This run uses the IHP SG13G2 PDK with a modified .lib file. The gates' delay, capacitance and power values were changed, so the results differ from those of the original IHP SG13G2. The other PDK files (.lef, .gds, wire RC) are unchanged.

==> config.mk <==
export PLATFORM = ihp-sg13g2
export DESIGN_NAME = vend_txn_ctrl
export DESIGN_NICKNAME = d
export VERILOG_FILES = /design/src/rtl/vend_pkg.sv /design/src/rtl/vend_change_sel.sv /design/src/rtl/vend_txn_ctrl.sv
export SDC_FILE = /design/constraint.sdc
export NUM_CORES = 1
export LEC_CHECK = 0
export BUFFER_PORTS_ARGS = -buffer_cell sg13g2_buf_4
export CORE_MARGIN = 18
export CORE_UTILIZATION = 40
export DETAILED_ROUTE_END_ITERATION = 10
export GPL_TIMING_DRIVEN = 0
export LIB_FILES = /design/modified/sg13g2_stdcell_typ_1p20V_25C.lib
export PLACE_DENSITY = 0.62
export REMOVE_ABC_BUFFERS = 1
export SYNTH_ARGS = -nofsm -noshare
export SYNTH_HDL_FRONTEND = slang
export SYNTH_HIERARCHICAL = 1
export SYNTH_SLANG_ARGS = --single-unit
==> constraint.sdc <==
create_clock -name clk -period 2.4 [get_ports clk]
set_input_delay 0.12 -clock clk [delete_from_list [all_inputs] [get_ports clk]]
set_output_delay 0.12 -clock clk [all_outputs]
set_load 0.05 [all_outputs]
==> src/rtl/vend_pkg.sv <==
// Shared coin encodings, coin-to-units conversion and controller state type
// for the vending transaction controller.
package vend_pkg;

  localparam logic [1:0] COIN_NONE = 2'b00;
  localparam logic [1:0] COIN_5    = 2'b01;
  localparam logic [1:0] COIN_10   = 2'b10;
  localparam logic [1:0] COIN_25   = 2'b11;

  typedef enum logic [1:0] {
    IDLE     = 2'b00,
    CREDIT   = 2'b01,
    DISPENSE = 2'b10,
    CHANGE   = 2'b11
  } vend_state_e;

  function automatic logic [4:0] coin_value(input logic [1:0] code);
    case (code)
      COIN_5:  coin_value = 5'd5;
      COIN_10: coin_value = 5'd10;
      COIN_25: coin_value = 5'd25;
      default: coin_value = 5'd0;
    endcase
  endfunction

endpackage

==> src/rtl/vend_change_sel.sv <==
// Greedy change selector: picks the largest coin (25, 10, 5) not exceeding
// the given credit, returning its code and value in units.
module vend_change_sel
  import vend_pkg::*;
#(
  parameter int CREDIT_W = 8
) (
  input  logic [CREDIT_W-1:0] i_credit,
  output logic [1:0]          o_coin,
  output logic [4:0]          o_value
);

  // Largest denomination that still fits in the remaining credit
  always_comb begin
    o_coin  = COIN_NONE;
    o_value = 5'd0;
    if (i_credit >= CREDIT_W'(25)) begin
      o_coin  = COIN_25;
      o_value = 5'd25;
    end else if (i_credit >= CREDIT_W'(10)) begin
      o_coin  = COIN_10;
      o_value = 5'd10;
    end else if (i_credit >= CREDIT_W'(5)) begin
      o_coin  = COIN_5;
      o_value = 5'd5;
    end else begin
      o_coin  = COIN_NONE;
      o_value = 5'd0;
    end
  end

endmodule

==> src/rtl/vend_txn_ctrl.sv <==
// Vend transaction controller: credit accumulation, selection, dispense handshake
// and greedy change payout. Idle auto-refund is built only with VEND_TIMEOUT_EN.
module vend_txn_ctrl
  import vend_pkg::*;
#(
  parameter int PRICE       = 30,
  parameter int MAX_CREDIT  = 100,
  parameter int CREDIT_W    = 8,
  parameter int TIMEOUT_CYC = 1000
) (
  input  logic                clk,
  input  logic                rst_n,
  input  logic                coin_valid,
  input  logic [1:0]          coin,
  output logic                coin_accept,
  output logic                coin_reject,
  input  logic                sel,
  output logic                sel_nak,
  input  logic                cancel,
  output logic                disp_req,
  input  logic                disp_ack,
  output logic                chg_valid,
  output logic [1:0]          chg_coin,
  input  logic                chg_ready,
  output logic [CREDIT_W-1:0] credit,
  output logic                busy
);

  if (PRICE > MAX_CREDIT || TIMEOUT_CYC < 1 || MAX_CREDIT >= (1 << CREDIT_W)) begin : g_param_chk
    $error("vend_txn_ctrl: inconsistent PRICE/MAX_CREDIT/CREDIT_W/TIMEOUT_CYC");
  end

  vend_state_e         r_state;
  logic [CREDIT_W-1:0] r_credit;
  logic                r_coin_accept, r_coin_reject, r_sel_nak;
  logic                r_disp_req, r_chg_valid, r_busy;
  logic [1:0]          r_chg_coin;
  logic [4:0]          r_chg_val;

  vend_state_e         w_state_nxt;
  logic [CREDIT_W-1:0] w_credit_nxt;
  logic                w_coin_acc, w_coin_rej, w_sel_nak;
  logic [4:0]          w_coin_val;
  logic [CREDIT_W:0]   w_sum;
  logic                w_coin_ok;
  logic [1:0]          w_sel_coin;
  logic [4:0]          w_sel_val;

`ifdef VEND_TIMEOUT_EN
  localparam int TMO_W = $clog2(TIMEOUT_CYC + 1);
  logic [TMO_W-1:0] r_tmo_cnt;
`endif

  assign w_coin_val = coin_value(coin);
  assign w_sum      = {1'b0, r_credit} + (CREDIT_W + 1)'(w_coin_val);
  assign w_coin_ok  = coin_valid && (coin != COIN_NONE) && (w_sum <= (CREDIT_W + 1)'(MAX_CREDIT));

  // Change coin for the next cycle is chosen from the post-edge credit so it registers with it
  vend_change_sel #(.CREDIT_W(CREDIT_W)) u_chg_sel (
    .i_credit (w_credit_nxt),
    .o_coin   (w_sel_coin),
    .o_value  (w_sel_val)
  );

  // Next state/credit and the event pulses; priority is cancel > successful sel > coin
  always_comb begin
    w_state_nxt  = r_state;
    w_credit_nxt = r_credit;
    w_coin_acc   = 1'b0;
    w_coin_rej   = 1'b0;
    w_sel_nak    = 1'b0;
    case (r_state)
      IDLE, CREDIT: begin
        if (cancel) begin
          w_coin_rej  = coin_valid;
          w_state_nxt = (r_state == CREDIT) ? CHANGE : r_state;
        end else if (sel && (r_credit >= CREDIT_W'(PRICE))) begin
          w_coin_rej   = coin_valid;
          w_credit_nxt = r_credit - CREDIT_W'(PRICE);
          w_state_nxt  = DISPENSE;
        end else begin
          w_sel_nak = sel;
          if (w_coin_ok) begin
            w_coin_acc   = 1'b1;
            w_credit_nxt = w_sum[CREDIT_W-1:0];
          end else begin
            w_coin_rej = coin_valid;
          end
          w_state_nxt = (w_credit_nxt != {CREDIT_W{1'b0}}) ? CREDIT : IDLE;
`ifdef VEND_TIMEOUT_EN
          w_state_nxt = (r_state == CREDIT && !coin_valid && !sel &&
                         r_tmo_cnt == TMO_W'(TIMEOUT_CYC - 1)) ? CHANGE : w_state_nxt;
`endif
        end
      end
      DISPENSE: begin
        w_coin_rej = coin_valid;
        if (disp_ack) begin
          w_state_nxt = (r_credit != {CREDIT_W{1'b0}}) ? CHANGE : IDLE;
        end else begin
          w_state_nxt = DISPENSE;
        end
      end
      CHANGE: begin
        w_coin_rej = coin_valid;
        if (r_chg_valid && chg_ready) begin
          w_credit_nxt = r_credit - CREDIT_W'(r_chg_val);
          w_state_nxt  = (w_credit_nxt == {CREDIT_W{1'b0}}) ? IDLE : CHANGE;
        end else begin
          w_state_nxt = CHANGE;
        end
      end
      default: begin
        w_state_nxt  = IDLE;
        w_credit_nxt = {CREDIT_W{1'b0}};
      end
    endcase
  end

  // State, credit and all registered outputs
  always_ff @(posedge clk or negedge rst_n) begin
    if (!rst_n) begin
      r_state       <= IDLE;
      r_credit      <= {CREDIT_W{1'b0}};
      r_coin_accept <= 1'b0;
      r_coin_reject <= 1'b0;
      r_sel_nak     <= 1'b0;
      r_disp_req    <= 1'b0;
      r_chg_valid   <= 1'b0;
      r_chg_coin    <= COIN_NONE;
      r_chg_val     <= 5'd0;
      r_busy        <= 1'b0;
    end else begin
      r_state       <= w_state_nxt;
      r_credit      <= w_credit_nxt;
      r_coin_accept <= w_coin_acc;
      r_coin_reject <= w_coin_rej;
      r_sel_nak     <= w_sel_nak;
      r_disp_req    <= (w_state_nxt == DISPENSE);
      r_chg_valid   <= (w_state_nxt == CHANGE);
      r_chg_coin    <= (w_state_nxt == CHANGE) ? w_sel_coin : COIN_NONE;
      r_chg_val     <= (w_state_nxt == CHANGE) ? w_sel_val : 5'd0;
      r_busy        <= (w_state_nxt == DISPENSE) || (w_state_nxt == CHANGE);
    end
  end

`ifdef VEND_TIMEOUT_EN
  // Idle-cycle counter: only advances across quiet cycles that stay in CREDIT
  always_ff @(posedge clk or negedge rst_n) begin
    if (!rst_n) begin
      r_tmo_cnt <= {TMO_W{1'b0}};
    end else if (r_state == CREDIT && w_state_nxt == CREDIT && !coin_valid && !sel && !cancel) begin
      r_tmo_cnt <= r_tmo_cnt + TMO_W'(1);
    end else begin
      r_tmo_cnt <= {TMO_W{1'b0}};
    end
  end
`endif

  assign coin_accept = r_coin_accept;
  assign coin_reject = r_coin_reject;
  assign sel_nak     = r_sel_nak;
  assign disp_req    = r_disp_req;
  assign chg_valid   = r_chg_valid;
  assign chg_coin    = r_chg_coin;
  assign credit      = r_credit;
  assign busy        = r_busy;

endmodule

==> ihp-sg13g2_excerpts/config.mk <==
# Some lines of ihp-sg13g2/config.mk
# The design's config.mk overrides what is set with ?=.
export DONT_USE_CELLS += \
sg13g2_lgcp_1 \
sg13g2_sighold \
sg13g2_slgcp_1 \
sg13g2_dfrbp_2
export IO_PLACER_V ?= Metal2
export IO_PLACER_H ?= Metal3
export MIN_ROUTING_LAYER    ?= Metal2
export MAX_ROUTING_LAYER    ?= Metal5
==> ihp-sg13g2_excerpts/tech.lef <==
# Some lines of ihp-sg13g2/lef/sg13g2_tech.lef
LAYER Metal1
  TYPE ROUTING ;
  DIRECTION HORIZONTAL ;
  PITCH 0.42 ;
  WIDTH 0.16 ;
END Metal1
LAYER Metal2
  TYPE ROUTING ;
  DIRECTION VERTICAL ;
  PITCH 0.48 ;
  WIDTH 0.20 ;
END Metal2
LAYER Metal3
  TYPE ROUTING ;
  DIRECTION HORIZONTAL ;
  PITCH 0.42 ;
  WIDTH 0.20 ;
END Metal3
LAYER Metal4
  TYPE ROUTING ;
  DIRECTION VERTICAL ;
  PITCH 0.48 ;
  WIDTH 0.20 ;
END Metal4
LAYER Metal5
  TYPE ROUTING ;
  DIRECTION HORIZONTAL ;
  PITCH 0.42 ;
  WIDTH 0.20 ;
END Metal5
# Some lines of ihp-sg13g2/lef/sg13g2_stdcell.lef
SITE CoreSite
  CLASS CORE ;
  SIZE 0.48 BY 3.78 ;
END CoreSite
==> ihp-sg13g2_excerpts/setRC.tcl <==
# Some lines of ihp-sg13g2/setRC.tcl
# Resistance in kohm and capacitance in pF, per um of wire. Final timing uses extracted values instead.
set_layer_rc -layer Metal2 -resistance 2.53519E-03 -capacitance 1.69121E-04
set_layer_rc -layer Metal3 -resistance 1.54329E-03 -capacitance 1.82832E-04
set_layer_rc -layer Metal4 -resistance 6.31424E-04 -capacitance 1.66454E-04
set_layer_rc -layer Metal5 -resistance 6.84051E-04 -capacitance 8.57431E-05
set_wire_rc -signal -resistance 2.07259E-03 -capacitance 1.73072E-04
set_wire_rc -clock -resistance 2.48603E-03 -capacitance 1.44812E-04
==> ihp-sg13g2_excerpts/modified/cells.lib <==
/* modified .lib (not the original values) */
/* An excerpt, not the whole library; the values are the modified ones that the flow read. It holds,
   for a selection of cell families, the type with the most instances after synthesis. Some cells of
   the worst setup path after layout are included. Delay tables are given for some arcs of that
   path, cut to the rows and columns near its slews and loads. Of an arc's conditions, only those
   that set its delay on the path are kept. The other tables are samples, cut to their first index
   points. Other cells, attributes and tables are omitted. */
/* /design/modified/sg13g2_stdcell_typ_1p20V_25C.lib (modified) */
library (sg13g2_stdcell_typ_1p20V_25C) {
  delay_model : table_lookup;
  capacitive_load_unit (1,pf);
  leakage_power_unit : "1pW";
  time_unit : "1ns";
  voltage_unit : "1V";
  input_threshold_pct_fall : 50;
  input_threshold_pct_rise : 50;
  nom_voltage : 1.2;
  output_threshold_pct_fall : 50;
  output_threshold_pct_rise : 50;
  slew_lower_threshold_pct_fall : 20;
  slew_lower_threshold_pct_rise : 20;
  slew_upper_threshold_pct_fall : 80;
  slew_upper_threshold_pct_rise : 80;
  power_lut_template (POWER_7x7ds1) {
    variable_1 : input_transition_time;
    variable_2 : total_output_net_capacitance;
  }
  lu_table_template (TIMING_DELAY_7x7ds1) {
    variable_1 : input_net_transition;
    variable_2 : total_output_net_capacitance;
  }
  power_lut_template (passive_POWER_7x1ds1) {
    variable_1 : input_transition_time;
  }
  cell (sg13g2_a21oi_1) {
    area : 9.072;
    cell_leakage_power : 270.166;
    pin (Y) {
      direction : "output";
      function : "!((A1*A2)+B1)";
      max_capacitance : 0.3;
      internal_power () {
        related_pin : "B1";
        rise_power (POWER_7x7ds1) {
          index_1 ("0.0186, 0.0966");
          index_2 ("0.001, 0.0234");
          values ( \
            "0.00266778, 0.00320006", \
            "0.00259707, 0.00290401" \
          );
        }
      }
    }
    pin (A1) {
      direction : "input";
      capacitance : 0.0030742;
    }
    pin (A2) {
      direction : "input";
      capacitance : 0.00311048;
    }
    pin (B1) {
      direction : "input";
      capacitance : 0.00293586;
    }
  }
  cell (sg13g2_a221oi_1) {
    area : 14.5152;
    pin (Y) {
      direction : "output";
      function : "!((A1*A2)+(B1*B2)+C1)";
      max_capacitance : 0.3;
      timing () {
        related_pin : "B1";
        timing_sense : negative_unate;
        timing_type : combinational;
        when : "(A1 * !A2 * B2 * !C1)";
        cell_fall (TIMING_DELAY_7x7ds1) {
          index_1 ("0.0186, 0.0966, 0.174, 0.3294");
          index_2 ("0.001, 0.0234");
          values ( \
            "0.036102, 0.111029", \
            "0.0610158, 0.144465", \
            "0.0768748, 0.173974", \
            "0.0989641, 0.220984" \
          );
        }
      }
    }
    pin (A1) {
      direction : "input";
      capacitance : 0.00302588;
    }
    pin (A2) {
      direction : "input";
      capacitance : 0.00306252;
    }
    pin (B1) {
      direction : "input";
      capacitance : 0.00298302;
    }
    pin (B2) {
      direction : "input";
      capacitance : 0.003081;
    }
    pin (C1) {
      direction : "input";
      capacitance : 0.00291302;
    }
  }
  cell (sg13g2_and2_1) {
    area : 9.072;
    cell_leakage_power : 389.436;
    pin (X) {
      direction : "output";
      function : "(A*B)";
      max_capacitance : 0.3;
      timing () {
        related_pin : "A";
        timing_sense : positive_unate;
        timing_type : combinational;
        cell_rise (TIMING_DELAY_7x7ds1) {
          index_1 ("0.0186, 0.0966, 0.174");
          index_2 ("0.001, 0.0234");
          values ( \
            "0.0696124, 0.141836", \
            "0.103412, 0.176657", \
            "0.125592, 0.199705" \
          );
        }
      }
    }
    pin (A) {
      direction : "input";
      capacitance : 0.00312735;
    }
    pin (B) {
      direction : "input";
      capacitance : 0.00311943;
    }
  }
  cell (sg13g2_buf_1) {
    area : 7.2576;
    cell_leakage_power : 262.554;
    pin (X) {
      direction : "output";
      function : "A";
      max_capacitance : 0.3;
      timing () {
        related_pin : "A";
        timing_sense : positive_unate;
        timing_type : combinational;
        cell_fall (TIMING_DELAY_7x7ds1) {
          index_1 ("0.0186, 0.0966");
          index_2 ("0.0234, 0.039, 0.0648");
          values ( \
            "0.106812, 0.141346, 0.198166", \
            "0.140715, 0.175314, 0.23218" \
          );
        }
      }
    }
    pin (A) {
      direction : "input";
      capacitance : 0.00203705;
    }
  }
  cell (sg13g2_dfrbpq_1) {
    area : 48.9888;
    cell_leakage_power : 663.671;
    pin (Q) {
      direction : "output";
      function : "IQ";
      max_capacitance : 0.3;
      timing () {
        related_pin : "CLK";
        timing_sense : non_unate;
        timing_type : rising_edge;
        cell_fall (TIMING_DELAY_7x7ds1) {
          index_1 ("0.0186, 0.0966, 0.174");
          index_2 ("0.001, 0.0234, 0.039");
          values ( \
            "0.126514, 0.171477, 0.199859", \
            "0.157353, 0.202419, 0.230914", \
            "0.178085, 0.223128, 0.251592" \
          );
        }
      }
    }
    pin (CLK) {
      direction : "input";
      capacitance : 0.00337901;
      internal_power () {
        rise_power (passive_POWER_7x1ds1) {
          index_1 ("0.0186, 0.0966, 0.174");
          values ( \
            "0.0111573, 0.0107671, 0.0107938" \
          );
        }
      }
    }
    pin (D) {
      direction : "input";
      capacitance : 0.00173194;
    }
    pin (RESET_B) {
      direction : "input";
      capacitance : 0.00620573;
    }
    ff (IQ,IQN) {
      clear : "RESET_B'";
      clocked_on : "CLK";
      next_state : "D";
    }
  }
  cell (sg13g2_inv_1) {
    area : 5.4432;
    cell_leakage_power : 115.296;
    pin (Y) {
      direction : "output";
      function : "!(A)";
      max_capacitance : 0.3;
      timing () {
        related_pin : "A";
        timing_sense : negative_unate;
        timing_type : combinational;
        cell_rise (TIMING_DELAY_7x7ds1) {
          index_1 ("0.0186, 0.0966");
          index_2 ("0.001, 0.0234");
          values ( \
            "0.0150122, 0.0619747", \
            "0.0290784, 0.0929867" \
          );
        }
      }
    }
    pin (A) {
      direction : "input";
      capacitance : 0.00318287;
    }
  }
  cell (sg13g2_mux2_1) {
    area : 18.144;
    cell_leakage_power : 367.045;
    pin (X) {
      direction : "output";
      function : "(!S*A0)+(S*A1)";
      max_capacitance : 0.3;
      timing () {
        related_pin : "A0";
        timing_sense : positive_unate;
        timing_type : combinational;
        cell_rise (TIMING_DELAY_7x7ds1) {
          index_1 ("0.0186, 0.0966, 0.174");
          index_2 ("0.001, 0.0234");
          values ( \
            "0.0925374, 0.175255", \
            "0.134134, 0.217242", \
            "0.162441, 0.246594" \
          );
        }
      }
    }
    pin (A0) {
      direction : "input";
      capacitance : 0.00342008;
    }
    pin (A1) {
      direction : "input";
      capacitance : 0.00354807;
    }
    pin (S) {
      direction : "input";
      capacitance : 0.00621188;
    }
  }
  cell (sg13g2_nand2_1) {
    area : 7.2576;
    cell_leakage_power : 172.241;
    pin (Y) {
      direction : "output";
      function : "!(A*B)";
      max_capacitance : 0.3;
      timing () {
        related_pin : "A";
        timing_sense : negative_unate;
        timing_type : combinational;
        cell_rise (TIMING_DELAY_7x7ds1) {
          index_1 ("0.0186, 0.0966, 0.174");
          index_2 ("0.001, 0.0234");
          values ( \
            "0.0165841, 0.063408", \
            "0.0319051, 0.0945445", \
            "0.0395509, 0.119215" \
          );
        }
      }
    }
    pin (A) {
      direction : "input";
      capacitance : 0.00343426;
    }
    pin (B) {
      direction : "input";
      capacitance : 0.00354396;
    }
  }
  cell (sg13g2_nor2_1) {
    area : 7.2576;
    cell_leakage_power : 218.918;
    pin (Y) {
      direction : "output";
      function : "!(A+B)";
      max_capacitance : 0.3;
    }
    pin (A) {
      direction : "input";
      capacitance : 0.00294946;
    }
    pin (B) {
      direction : "input";
      capacitance : 0.00283149;
    }
  }
  cell (sg13g2_nor2b_1) {
    area : 9.072;
    pin (Y) {
      direction : "output";
      function : "!(A+!B_N)";
      max_capacitance : 0.3;
      timing () {
        related_pin : "B_N";
        timing_sense : positive_unate;
        timing_type : combinational;
        cell_rise (TIMING_DELAY_7x7ds1) {
          index_1 ("0.174, 0.3294, 0.6408");
          index_2 ("0.001, 0.0234, 0.039");
          values ( \
            "0.1181, 0.240615, 0.324351", \
            "0.146624, 0.269879, 0.35381", \
            "0.185701, 0.311858, 0.395447" \
          );
        }
      }
    }
    pin (A) {
      direction : "input";
      capacitance : 0.00283578;
    }
    pin (B_N) {
      direction : "input";
      capacitance : 0.00219795;
    }
  }
  cell (sg13g2_o21ai_1) {
    area : 9.072;
    cell_leakage_power : 210.222;
    pin (Y) {
      direction : "output";
      function : "!((A1+A2)*B1)";
      max_capacitance : 0.3;
      timing () {
        related_pin : "A1";
        timing_sense : negative_unate;
        timing_type : combinational;
        cell_rise (TIMING_DELAY_7x7ds1) {
          index_1 ("0.0186, 0.0966, 0.174");
          index_2 ("0.001, 0.0234, 0.039");
          values ( \
            "0.0761993, 0.254935, 0.377322", \
            "0.108697, 0.291876, 0.414586", \
            "0.129828, 0.323492, 0.446651" \
          );
        }
      }
      internal_power () {
        related_pin : "B1";
        rise_power (POWER_7x7ds1) {
          index_1 ("0.0186, 0.0966, 0.174");
          index_2 ("0.001, 0.0234, 0.039");
          values ( \
            "0.00176066, 0.00229458, 0.00228666", \
            "0.00160122, 0.0020492, 0.00208971", \
            "0.00175537, 0.00189881, 0.00204057" \
          );
        }
      }
    }
    pin (A1) {
      direction : "input";
      capacitance : 0.00306811;
    }
    pin (A2) {
      direction : "input";
      capacitance : 0.00303995;
    }
    pin (B1) {
      direction : "input";
      capacitance : 0.00292076;
    }
  }
  cell (sg13g2_or2_1) {
    area : 9.072;
    cell_leakage_power : 150.512;
    pin (X) {
      direction : "output";
      function : "(A+B)";
      max_capacitance : 0.3;
    }
    pin (A) {
      direction : "input";
      capacitance : 0.00237;
    }
    pin (B) {
      direction : "input";
      capacitance : 0.00220524;
    }
  }
  cell (sg13g2_or3_1) {
    area : 12.7008;
    pin (X) {
      direction : "output";
      function : "(A+B+C)";
      max_capacitance : 0.3;
      timing () {
        related_pin : "A";
        timing_sense : positive_unate;
        timing_type : combinational;
        cell_fall (TIMING_DELAY_7x7ds1) {
          index_1 ("0.0966, 0.174");
          index_2 ("0.001, 0.0234, 0.039, 0.0648");
          values ( \
            "0.183969, 0.270333, 0.314297, 0.38224", \
            "0.205651, 0.293375, 0.337385, 0.405636" \
          );
        }
      }
    }
    pin (A) {
      direction : "input";
      capacitance : 0.00249046;
    }
    pin (B) {
      direction : "input";
      capacitance : 0.00242652;
    }
    pin (C) {
      direction : "input";
      capacitance : 0.00230696;
    }
  }
  cell (sg13g2_xnor2_1) {
    area : 14.5152;
    cell_leakage_power : 523.923;
    pin (Y) {
      direction : "output";
      function : "!(A^B)";
      max_capacitance : 0.3;
      timing () {
        related_pin : "A";
        timing_sense : non_unate;
        timing_type : combinational;
        cell_rise (TIMING_DELAY_7x7ds1) {
          index_1 ("0.0186, 0.0966, 0.174");
          index_2 ("0.001, 0.0234, 0.039, 0.0648");
          values ( \
            "0.0429729, 0.147268, 0.218314, 0.335838", \
            "0.0647309, 0.172681, 0.244014, 0.361612", \
            "0.0782473, 0.19463, 0.26658, 0.384224" \
          );
        }
      }
    }
    pin (A) {
      direction : "input";
      capacitance : 0.00573423;
    }
    pin (B) {
      direction : "input";
      capacitance : 0.00519008;
    }
  }
}
Results with the modified .lib:
### Word-level counts from Yosys, hierarchy flattened

Cells that the tools add are included.

* flip-flop bits (word level): 23
* input port bits: 9
* logic and storage cells: 75

* muxes and demuxes: 37
* reductions and logical operators: 12
* order comparisons: 5
* equal/unequal tests: 8
* $add $sub $neg: 3

Operator list (count)
* 2-to-1 mux 8 bit: 7
* 2-to-1 mux 2 bit: 10
* greater-or-equal comparator 8 x 5 -> 1 bit, second input constant: 2
* one-hot mux 8 bit (2 select lines): 1
* nonzero test 8 bit: 2
* 2-to-1 mux 5 bit: 3
* one-hot mux 5 bit (3 select lines): 1
* == test 2 bit, second input constant: 6
* 2-to-1 mux 1 bit: 12
* adder 8 x 5 -> 9 bit: 1
* <= comparator 9 x 7 -> 1 bit, second input constant: 1
* greater-or-equal comparator 8 x 3 -> 1 bit, second input constant: 1
* greater-or-equal comparator 8 x 4 -> 1 bit, second input constant: 1
* zero test 8 bit: 1
* subtractor 8 x 5 -> 8 bit: 1
* subtractor 8 x 5 -> 8 bit, second input constant: 1
* one-hot mux 2 bit (3 select lines): 1
* == test 2 x 1 -> 1 bit, second input constant: 2
* logical AND 1 bit: 4
* OR reduction 2 bit: 2
* 2-to-1 mux 3 bit: 1
* zero test 2 bit: 1
* one-hot mux 1 bit (2 select lines): 1
* nonzero test 2 bit: 1
* logical OR 1 bit: 1

### Depth between registers and ports, before layout

* word-level depth: 17
* mapped depth: 15
* gate-level depth less buffers: 12

### Hierarchy

The synthesis kept the hierarchy.

By module, submodules not included
* vend_txn_ctrl: seq. area each 1077.8 um^2, times used 1, cells an instance 229, area each 3154.9 um^2
* vend_change_sel: seq. area each 0.0 um^2, times used 1, cells an instance 24, area each 228.6 um^2

### Worst setup path before layout

No wires, ideal clock.

* path kind: reg-to-reg
* start point: register r_credit[0] (netlist: credit[0])
* end point: register r_chg_val[0]
* path buffers: 2
* required time: 2.304 ns
* path slack: 0.375 ns
* arrival: 1.929 ns
* clock period less this slack: 2.025 ns
* setup time: 0.096 ns
* cell stages (with the launch flop): 15
* cells stage by stage: dfrbpq_1 > buf_2 > nand2b_1 > nand3_1 > mux4_1 > a221oi_1 > nand2b_1 > and4_1 > a221oi_1 > xnor2_1 > nor2b_1 > a221oi_1 > o21ai_1 > buf_1 > and2_1

* word-level cells in the longest chain between the ends: 15

Ends and longest elaborated chain
* from (decl): RTL line vend_txn_ctrl.sv:34 `logic [CREDIT_W-1:0] r_credit;`
* from (signal assigned): RTL line vend_txn_ctrl.sv:124 `r_credit <= {CREDIT_W{1'b0}};`
* from (signal assigned): RTL line vend_txn_ctrl.sv:135 `r_credit <= w_credit_nxt;`
* adder 8 x 5 -> 9 bit: RTL line vend_txn_ctrl.sv:55 `assign w_sum = {1'b0, r_credit} + (CREDIT_W + 1)'(w_coin_val);`
* <= comparator 9 x 7 -> 1 bit: RTL line vend_txn_ctrl.sv:56 `assign w_coin_ok = coin_valid && (coin != COIN_NONE) && (w_sum <= (CREDIT_W + 1)'(MAX_CREDIT));`
* logical AND 1 bit: RTL line vend_txn_ctrl.sv:56
* 2-to-1 mux 8 bit: RTL line vend_txn_ctrl.sv:83 `if (w_coin_ok) begin`
* 2-to-1 mux 8 bit: RTL line vend_txn_ctrl.sv:77 `end else if (sel && (r_credit >= CREDIT_W'(PRICE))) begin`
* 2-to-1 mux 8 bit: RTL line vend_txn_ctrl.sv:74 `if (cancel) begin`
* 2-to-1 mux 8 bit: RTL line vend_txn_ctrl.sv:72 `case (r_state)`
* 2-to-1 mux 8 bit: RTL line vend_txn_ctrl.sv:77
* 2-to-1 mux 8 bit: RTL line vend_txn_ctrl.sv:74
* one-hot mux 8 bit (2 select lines) (*): RTL line vend_txn_ctrl.sv:72
* named net w_credit_nxt[3]: RTL line vend_txn_ctrl.sv:41 `logic [CREDIT_W-1:0] w_credit_nxt;`
* greater-or-equal comparator 8 x 3 -> 1 bit: RTL line vend_change_sel.sv:23 `end else if (i_credit >= CREDIT_W'(5)) begin`
* 2-to-1 mux 3 bit: RTL line vend_change_sel.sv:23
* 2-to-1 mux 5 bit: RTL line vend_change_sel.sv:20 `end else if (i_credit >= CREDIT_W'(10)) begin`
* 2-to-1 mux 5 bit (*): RTL line vend_change_sel.sv:17 `if (i_credit >= CREDIT_W'(25)) begin`
* named net w_sel_val[0]: RTL line vend_txn_ctrl.sv:47 `logic [4:0] w_sel_val;`
* 2-to-1 mux 5 bit (*): RTL line vend_txn_ctrl.sv:142 `r_chg_val <= (w_state_nxt == CHANGE) ? w_sel_val : 5'd0;`
* to (signal assigned): RTL line vend_txn_ctrl.sv:142
* to (decl): RTL line vend_txn_ctrl.sv:38 `logic [4:0] r_chg_val;`

Mark *: on every way through the listed nets, which the timed path passes. The rest lies on a longest branch. The select of a mux whose other input is x is not followed.

### Worst setup path in the final report

* start point: register r_credit[5] (netlist: credit[5])
* end point: register r_chg_val[0]

* word-level cells in the longest chain between the ends: 15

Ends and longest elaborated chain (RTL line)
* adder 8 x 5 -> 9 bit: vend_txn_ctrl.sv:55
* <= comparator 9 x 7 -> 1 bit: vend_txn_ctrl.sv:56
* logical AND 1 bit: vend_txn_ctrl.sv:56
* 2-to-1 mux 8 bit: vend_txn_ctrl.sv:83
* 2-to-1 mux 8 bit: vend_txn_ctrl.sv:77
* 2-to-1 mux 8 bit: vend_txn_ctrl.sv:74
* 2-to-1 mux 8 bit: vend_txn_ctrl.sv:72
* 2-to-1 mux 8 bit (*): vend_txn_ctrl.sv:77
* 2-to-1 mux 8 bit (*): vend_txn_ctrl.sv:74
* one-hot mux 8 bit (2 select lines) (*): vend_txn_ctrl.sv:72
* named net w_credit_nxt[3]: vend_txn_ctrl.sv:41
* greater-or-equal comparator 8 x 3 -> 1 bit: vend_change_sel.sv:23
* 2-to-1 mux 3 bit: vend_change_sel.sv:23
* 2-to-1 mux 5 bit: vend_change_sel.sv:20
* 2-to-1 mux 5 bit (*): vend_change_sel.sv:17
* 2-to-1 mux 5 bit (*): vend_txn_ctrl.sv:142

Marked as above.

### The excerpt's cells in the synthesized netlist

Cells by type
* dfrbpq_1: count 22, area of all instances 1077.8 um^2
* nand2_1: count 20, area of all instances 145.2 um^2
* o21ai_1: count 19, area of all instances 172.4 um^2
* nor2_1: count 19, area of all instances 137.9 um^2
* a21oi_1: count 18, area of all instances 163.3 um^2
* inv_1: count 14, area of all instances 76.2 um^2
* and2_1: count 12, area of all instances 108.9 um^2
* nor2b_1: count 12, area of all instances 108.9 um^2
* a221oi_1: count 10, area of all instances 145.2 um^2
* xnor2_1: count 9, area of all instances 130.6 um^2
* buf_1: count 9, area of all instances 65.3 um^2
* or2_1: count 5, area of all instances 45.4 um^2
* or3_1: count 4, area of all instances 50.8 um^2
* mux2_1: count 3, area of all instances 54.4 um^2
* types not in the excerpt (19): count 77, area of all instances 901.4 um^2
* all cells: count 253, area of all instances 3383.5 um^2

### Cell delays on the worst setup path of the routed design

Loads are pin plus wire capacitance. Wire resistance can move a delay away from a plain table lookup.

* path kind: reg-to-reg
* clock arrival at the launching flip-flop: 0.1938 ns

Arcs
* dfrbpq_1: arc CLK -> Q, edges rise -> fall, input wire delay 0.0000 ns, slew at the input 0.0500 ns, fanout 3, load capacitance 0.0120 pF, arc delay 0.1610 ns
* buf_1: arc A -> X, edges fall -> fall, input wire delay 0.0001 ns, slew at the input 0.0371 ns, fanout 8, load capacitance 0.0456 pF, arc delay 0.1634 ns
* or3_1: arc A -> X, edges fall -> fall, input wire delay 0.0002 ns, slew at the input 0.1443 ns, fanout 6, load capacitance 0.0367 pF, arc delay 0.3216 ns
* o21ai_1: arc A1 -> Y, edges fall -> rise, input wire delay 0.0008 ns, slew at the input 0.1514 ns, fanout 5, load capacitance 0.0288 pF, arc delay 0.3564 ns
* and4_2: arc C -> X, edges rise -> rise, input wire delay 0.0003 ns, slew at the input 0.3522 ns, fanout 5, load capacitance 0.0279 pF, arc delay 0.3362 ns
* a221oi_1: arc B1 -> Y, edges rise -> fall, input wire delay 0.0003 ns, slew at the input 0.0991 ns, fanout 1, load capacitance 0.0070 pF, arc delay 0.0841 ns
* xnor2_1: arc A -> Y, edges fall -> rise, input wire delay 0.0001 ns, slew at the input 0.0765 ns, fanout 6, load capacitance 0.0238 pF, arc delay 0.1679 ns
* nor2b_1: arc B_N -> Y, edges rise -> rise, input wire delay 0.0005 ns, slew at the input 0.1743 ns, fanout 2, load capacitance 0.0080 pF, arc delay 0.1565 ns
* a221oi_1: arc A2 -> Y, edges rise -> fall, input wire delay 0.0000 ns, slew at the input 0.0918 ns, fanout 1, load capacitance 0.0041 pF, arc delay 0.0795 ns
* o21ai_1: arc A1 -> Y, edges fall -> rise, input wire delay 0.0000 ns, slew at the input 0.0606 ns, fanout 2, load capacitance 0.0088 pF, arc delay 0.1570 ns
* and2_1: arc A -> X, edges rise -> rise, input wire delay 0.0001 ns, slew at the input 0.1371 ns, fanout 1, load capacitance 0.0068 pF, arc delay 0.1339 ns

* arrival: 2.3139 ns
* required time: 2.4935 ns
* path slack: 0.1796 ns

Results with the modified .lib:
==> summary.txt <==
Power
  • Max IR drop VDD: 0.005482 V
  • Pwr Density: 628.2 nW/µm²
  • P_leak: 690.4 nW

Logic synthesis
  • Share of the synthesized area in the top cell type: 31.85%
  • Multiplexer area fraction after synthesis: 2.735%
  • Compound-cell area share of the yosys netlist: 20.15%
  • Combinational family with the most area after synthesis: simple AND/OR/NAND/NOR gates
  • Flops & latches, synth: 22
  • Largest area contributor in the synthesized netlist: dfrbpq_1
  • Post-synthesis simple-gate area fraction: between 30% and 40%
  • Xor/xnor share of the synthesized area: between 5 and 6%
  • Synth Warn #: 4
  • Top-count cell post-synth: dfrbpq_1
  • Post-synthesis sequential area ratio: 31.85%
  • Ys flop type: dfrbpq_1
  • Synth Area per Inst: 13.37 µm²
  • Gate Count Post-Synth: 253
  • Synth top area cells: dfrbpq_1 (32%), o21ai_1 (5.1%), a21oi_1 (4.8%)
  • Synthesized cell area: 3384 µm²
  • Synth cell count leaders: dfrbpq_1 (22), nand2_1 (20), nor2_1 (19), o21ai_1 (19), a21oi_1 (18)
  • Post-synth cell types: 33

Timing
  • Worst-Margin Slew: 0.3522 ns
  • Max-fanout violation count: 0
  • Slew Limit Headroom: a little under nine tenths
  • Max Slew Vio Count: 0
  • Clock skew: roughly 0.0066 ns
  • Final hold violations: 0
  • Final Cycle Share: 92.52%
  • Final Critical Period: 2.220 ns
  • Final setup violation count: 0
  • F_max: 450.4 MHz

Critical path
  • Critical Path End Type: flop
  • CP startpoint: credit[5]
  • CP startpoint kind: flop
  • Critical path type: flop to flop
  • R2r worst-path depth: 10
  • Critical-path top delay cell: o21ai_1
  • Data arrival, critical path: 2.31 ns
  • Worst-path fanout max: 8
  • Critical path, cell by cell: buf_1, or3_1, o21ai_1, and4_2, a221oi_1, xnor2_1, nor2b_1, a221oi_1, o21ai_1, and2_1
  • CP endpoint: r_chg_val[0]
  • Worst r2r dst: r_chg_val[0]
  • Critical Path RT: 2.49 ns
  • FF-to-FF setup slack: 0.18 ns
  • Reg-to-Reg Start: credit[5]
  • Crit-path max cell delay: 0.36 ns

Clock tree
  • Clock Path Buffers: 2
  • Reg clk slew, reported paths: 0.05 ns
  • CTS Buf Count: 5
  • Worst skew pair latency: 0.19 ns
  • CTS Root Cell: buf_4
  • CTS Sinks: 22
  • CTS Hold Buffers Added: 0
  • CTS tree: done
  • H-tree Lvls: 2

Floorplanning
  • Area of the core: 8317 µm²
  • Die width: 128.0 µm
  • Tap Cells: 0
  • Total die area: 16,380 µm²
  • Die Y: 128.0 µm
  • Core Rows: 24
  • Initial core utilization: about 40%
  • IO Pins: 25

Global routing
  • Overflow after GRT: 0
  • Gr usage total: 6.547%
  • Number of global-route vias before repair: around 1,900
  • First-pass GRT wire length: 11.90 mm
  • Largest net degree at the start of global routing: 9
  • Antenna violations before repair: 0

Drt
  • WL Metal4: 156 µm
  • ANT nets after route: 0
  • Routed vias/inst: 6.542
  • Detailed Routing Iterations Pass 1: 4
  • Vias: 1,930
  • Highest Signal Layer: Metal5
  • DRC Markers: 0
  • Metal2 Wirelength: around 4.0 mm
  • Routed WL: 7.450 mm
  • Drt first-iter violations: 143
  • Metal3 WL: 3.244 mm
  • DR WL/cell: 25.25 µm

Layout
  • Finished Layout Cells: 295
  • Layout Nets: 304
  • Layout cell share with drive strength beyond 1: 13.22%
  • Multi-input logic area: slightly above 2000 µm²
  • Number of fill cells: approximately 540
  • Area Growth Syn to Fin: 14.58%
  • Register area: between 1000 and 1500 µm²
  • Final core utilization: approximately 47%
  • Antenna diode count: 0

Placed design
  • Hpwl dp: about 5.9 mm
  • Gpl congestion: 0.4701
  • Placed cell count: 283
  • IO Port Bufs: 24

Hold path
  • Worst Hold Class: primary input to flop
  • WHS Path Cells: 2

Flow run
  • Max cap viols: 0

Outcome
  • Status: finished clean
## critical path, delay by kind of cell (launching register included)
family | cells | cell delay [ns]
compound gates | 4 | 0.68
xor+xnor | 1 | 0.17
buf+inv | 1 | 0.16
flops | 1 | 0.16
simple gates | 4 | 0.95
## placed cells by master, fill, tap and decap left out, types with 7 or more instances in the layout
cell type and n:
dfrbpq_1 22, a21oi_1 18, nor2_1 19, nand2_1 20
xnor2_1 9, a21o_1 7, a221oi_1 10, and2_1 12
buf_4 31, a22oi_1 9, o21ai_1 19, nor2b_1 12
nand2b_1 14, nand3_1 7, inv_1 14, buf_1 22
## sequential cells by signal, summed over array words and instances (netlist names)
| signal | cells |
|---|---|
| busy | 1 |
| chg_coin | 2 |
| chg_valid | 1 |
| coin_accept | 1 |
| coin_reject | 1 |
| credit | 8 |
| disp_req | 1 |
| r_chg_val | 5 |
| r_state | 1 |
| sel_nak | 1 |
## worst min-delay path by stage
stage	startpoint	to	slack, ns
after global routing	coin_valid	coin_reject	0.06
after floorplan	sel	sel_nak	0.19
after CTS	coin_valid	coin_reject	0.07
after detailed placement	coin_valid	coin_reject	0.27
final	coin_valid	coin_reject	0.07
after global placement	coin_valid	coin_reject	0.27
## kinds of logic after synthesis
logic type                Yosys count
AOI/OAI and AO/OA                  64
buffers and inverters              30
muxes                               4
DFF                                22
xor gates and xnor gates           12
and+or+nand+nor                   121
## stage by stage
stage	setup TNS, ns	cell area [µm²]	setup WS (ns)	hold slack (ns)	total power (W)
after floorplan	0	3230	0.3738	0.1930	0.001711
after global placement	0	3578	0.1534	0.2704	0.002082
after detailed placement	0	3730	0.02366	0.2724	0.002155
after CTS	0	3832	0.002689	0.06663	0.002386
after global routing	-0.0005183	3877	-0.0005183	0.05915	0.002589
final	0	3877	0.1796	0.07397	0.002436
## routing by layer
layer / vias to the layer above / track usage, %
Metal1: 995 / -
Metal2: 893 / 17.12
Metal3: 38 / 9.933
Metal4: 4 / 0
Metal5: - / 0
## cell type report
class	instances	share of cell area (%)
sequential	22	27.80
clock buffer	7	2.620
multi-input combinational	201	53.30
inverter	15	2.246
timing repair buffer	50	14.04
## timing repair
item,CTS,global route
endpoints found under the setup margin,1,3
gates resized for setup,0,5
pin swaps,1,2
setup buffers,0,5
## where the power goes
part           switching [W]  internal [W]
Clock              0.0000915      0.000135
Sequential         0.0000614      0.000672
Combinational       0.000869      0.000606
Note: power is estimated with default switching activity, not from simulation.
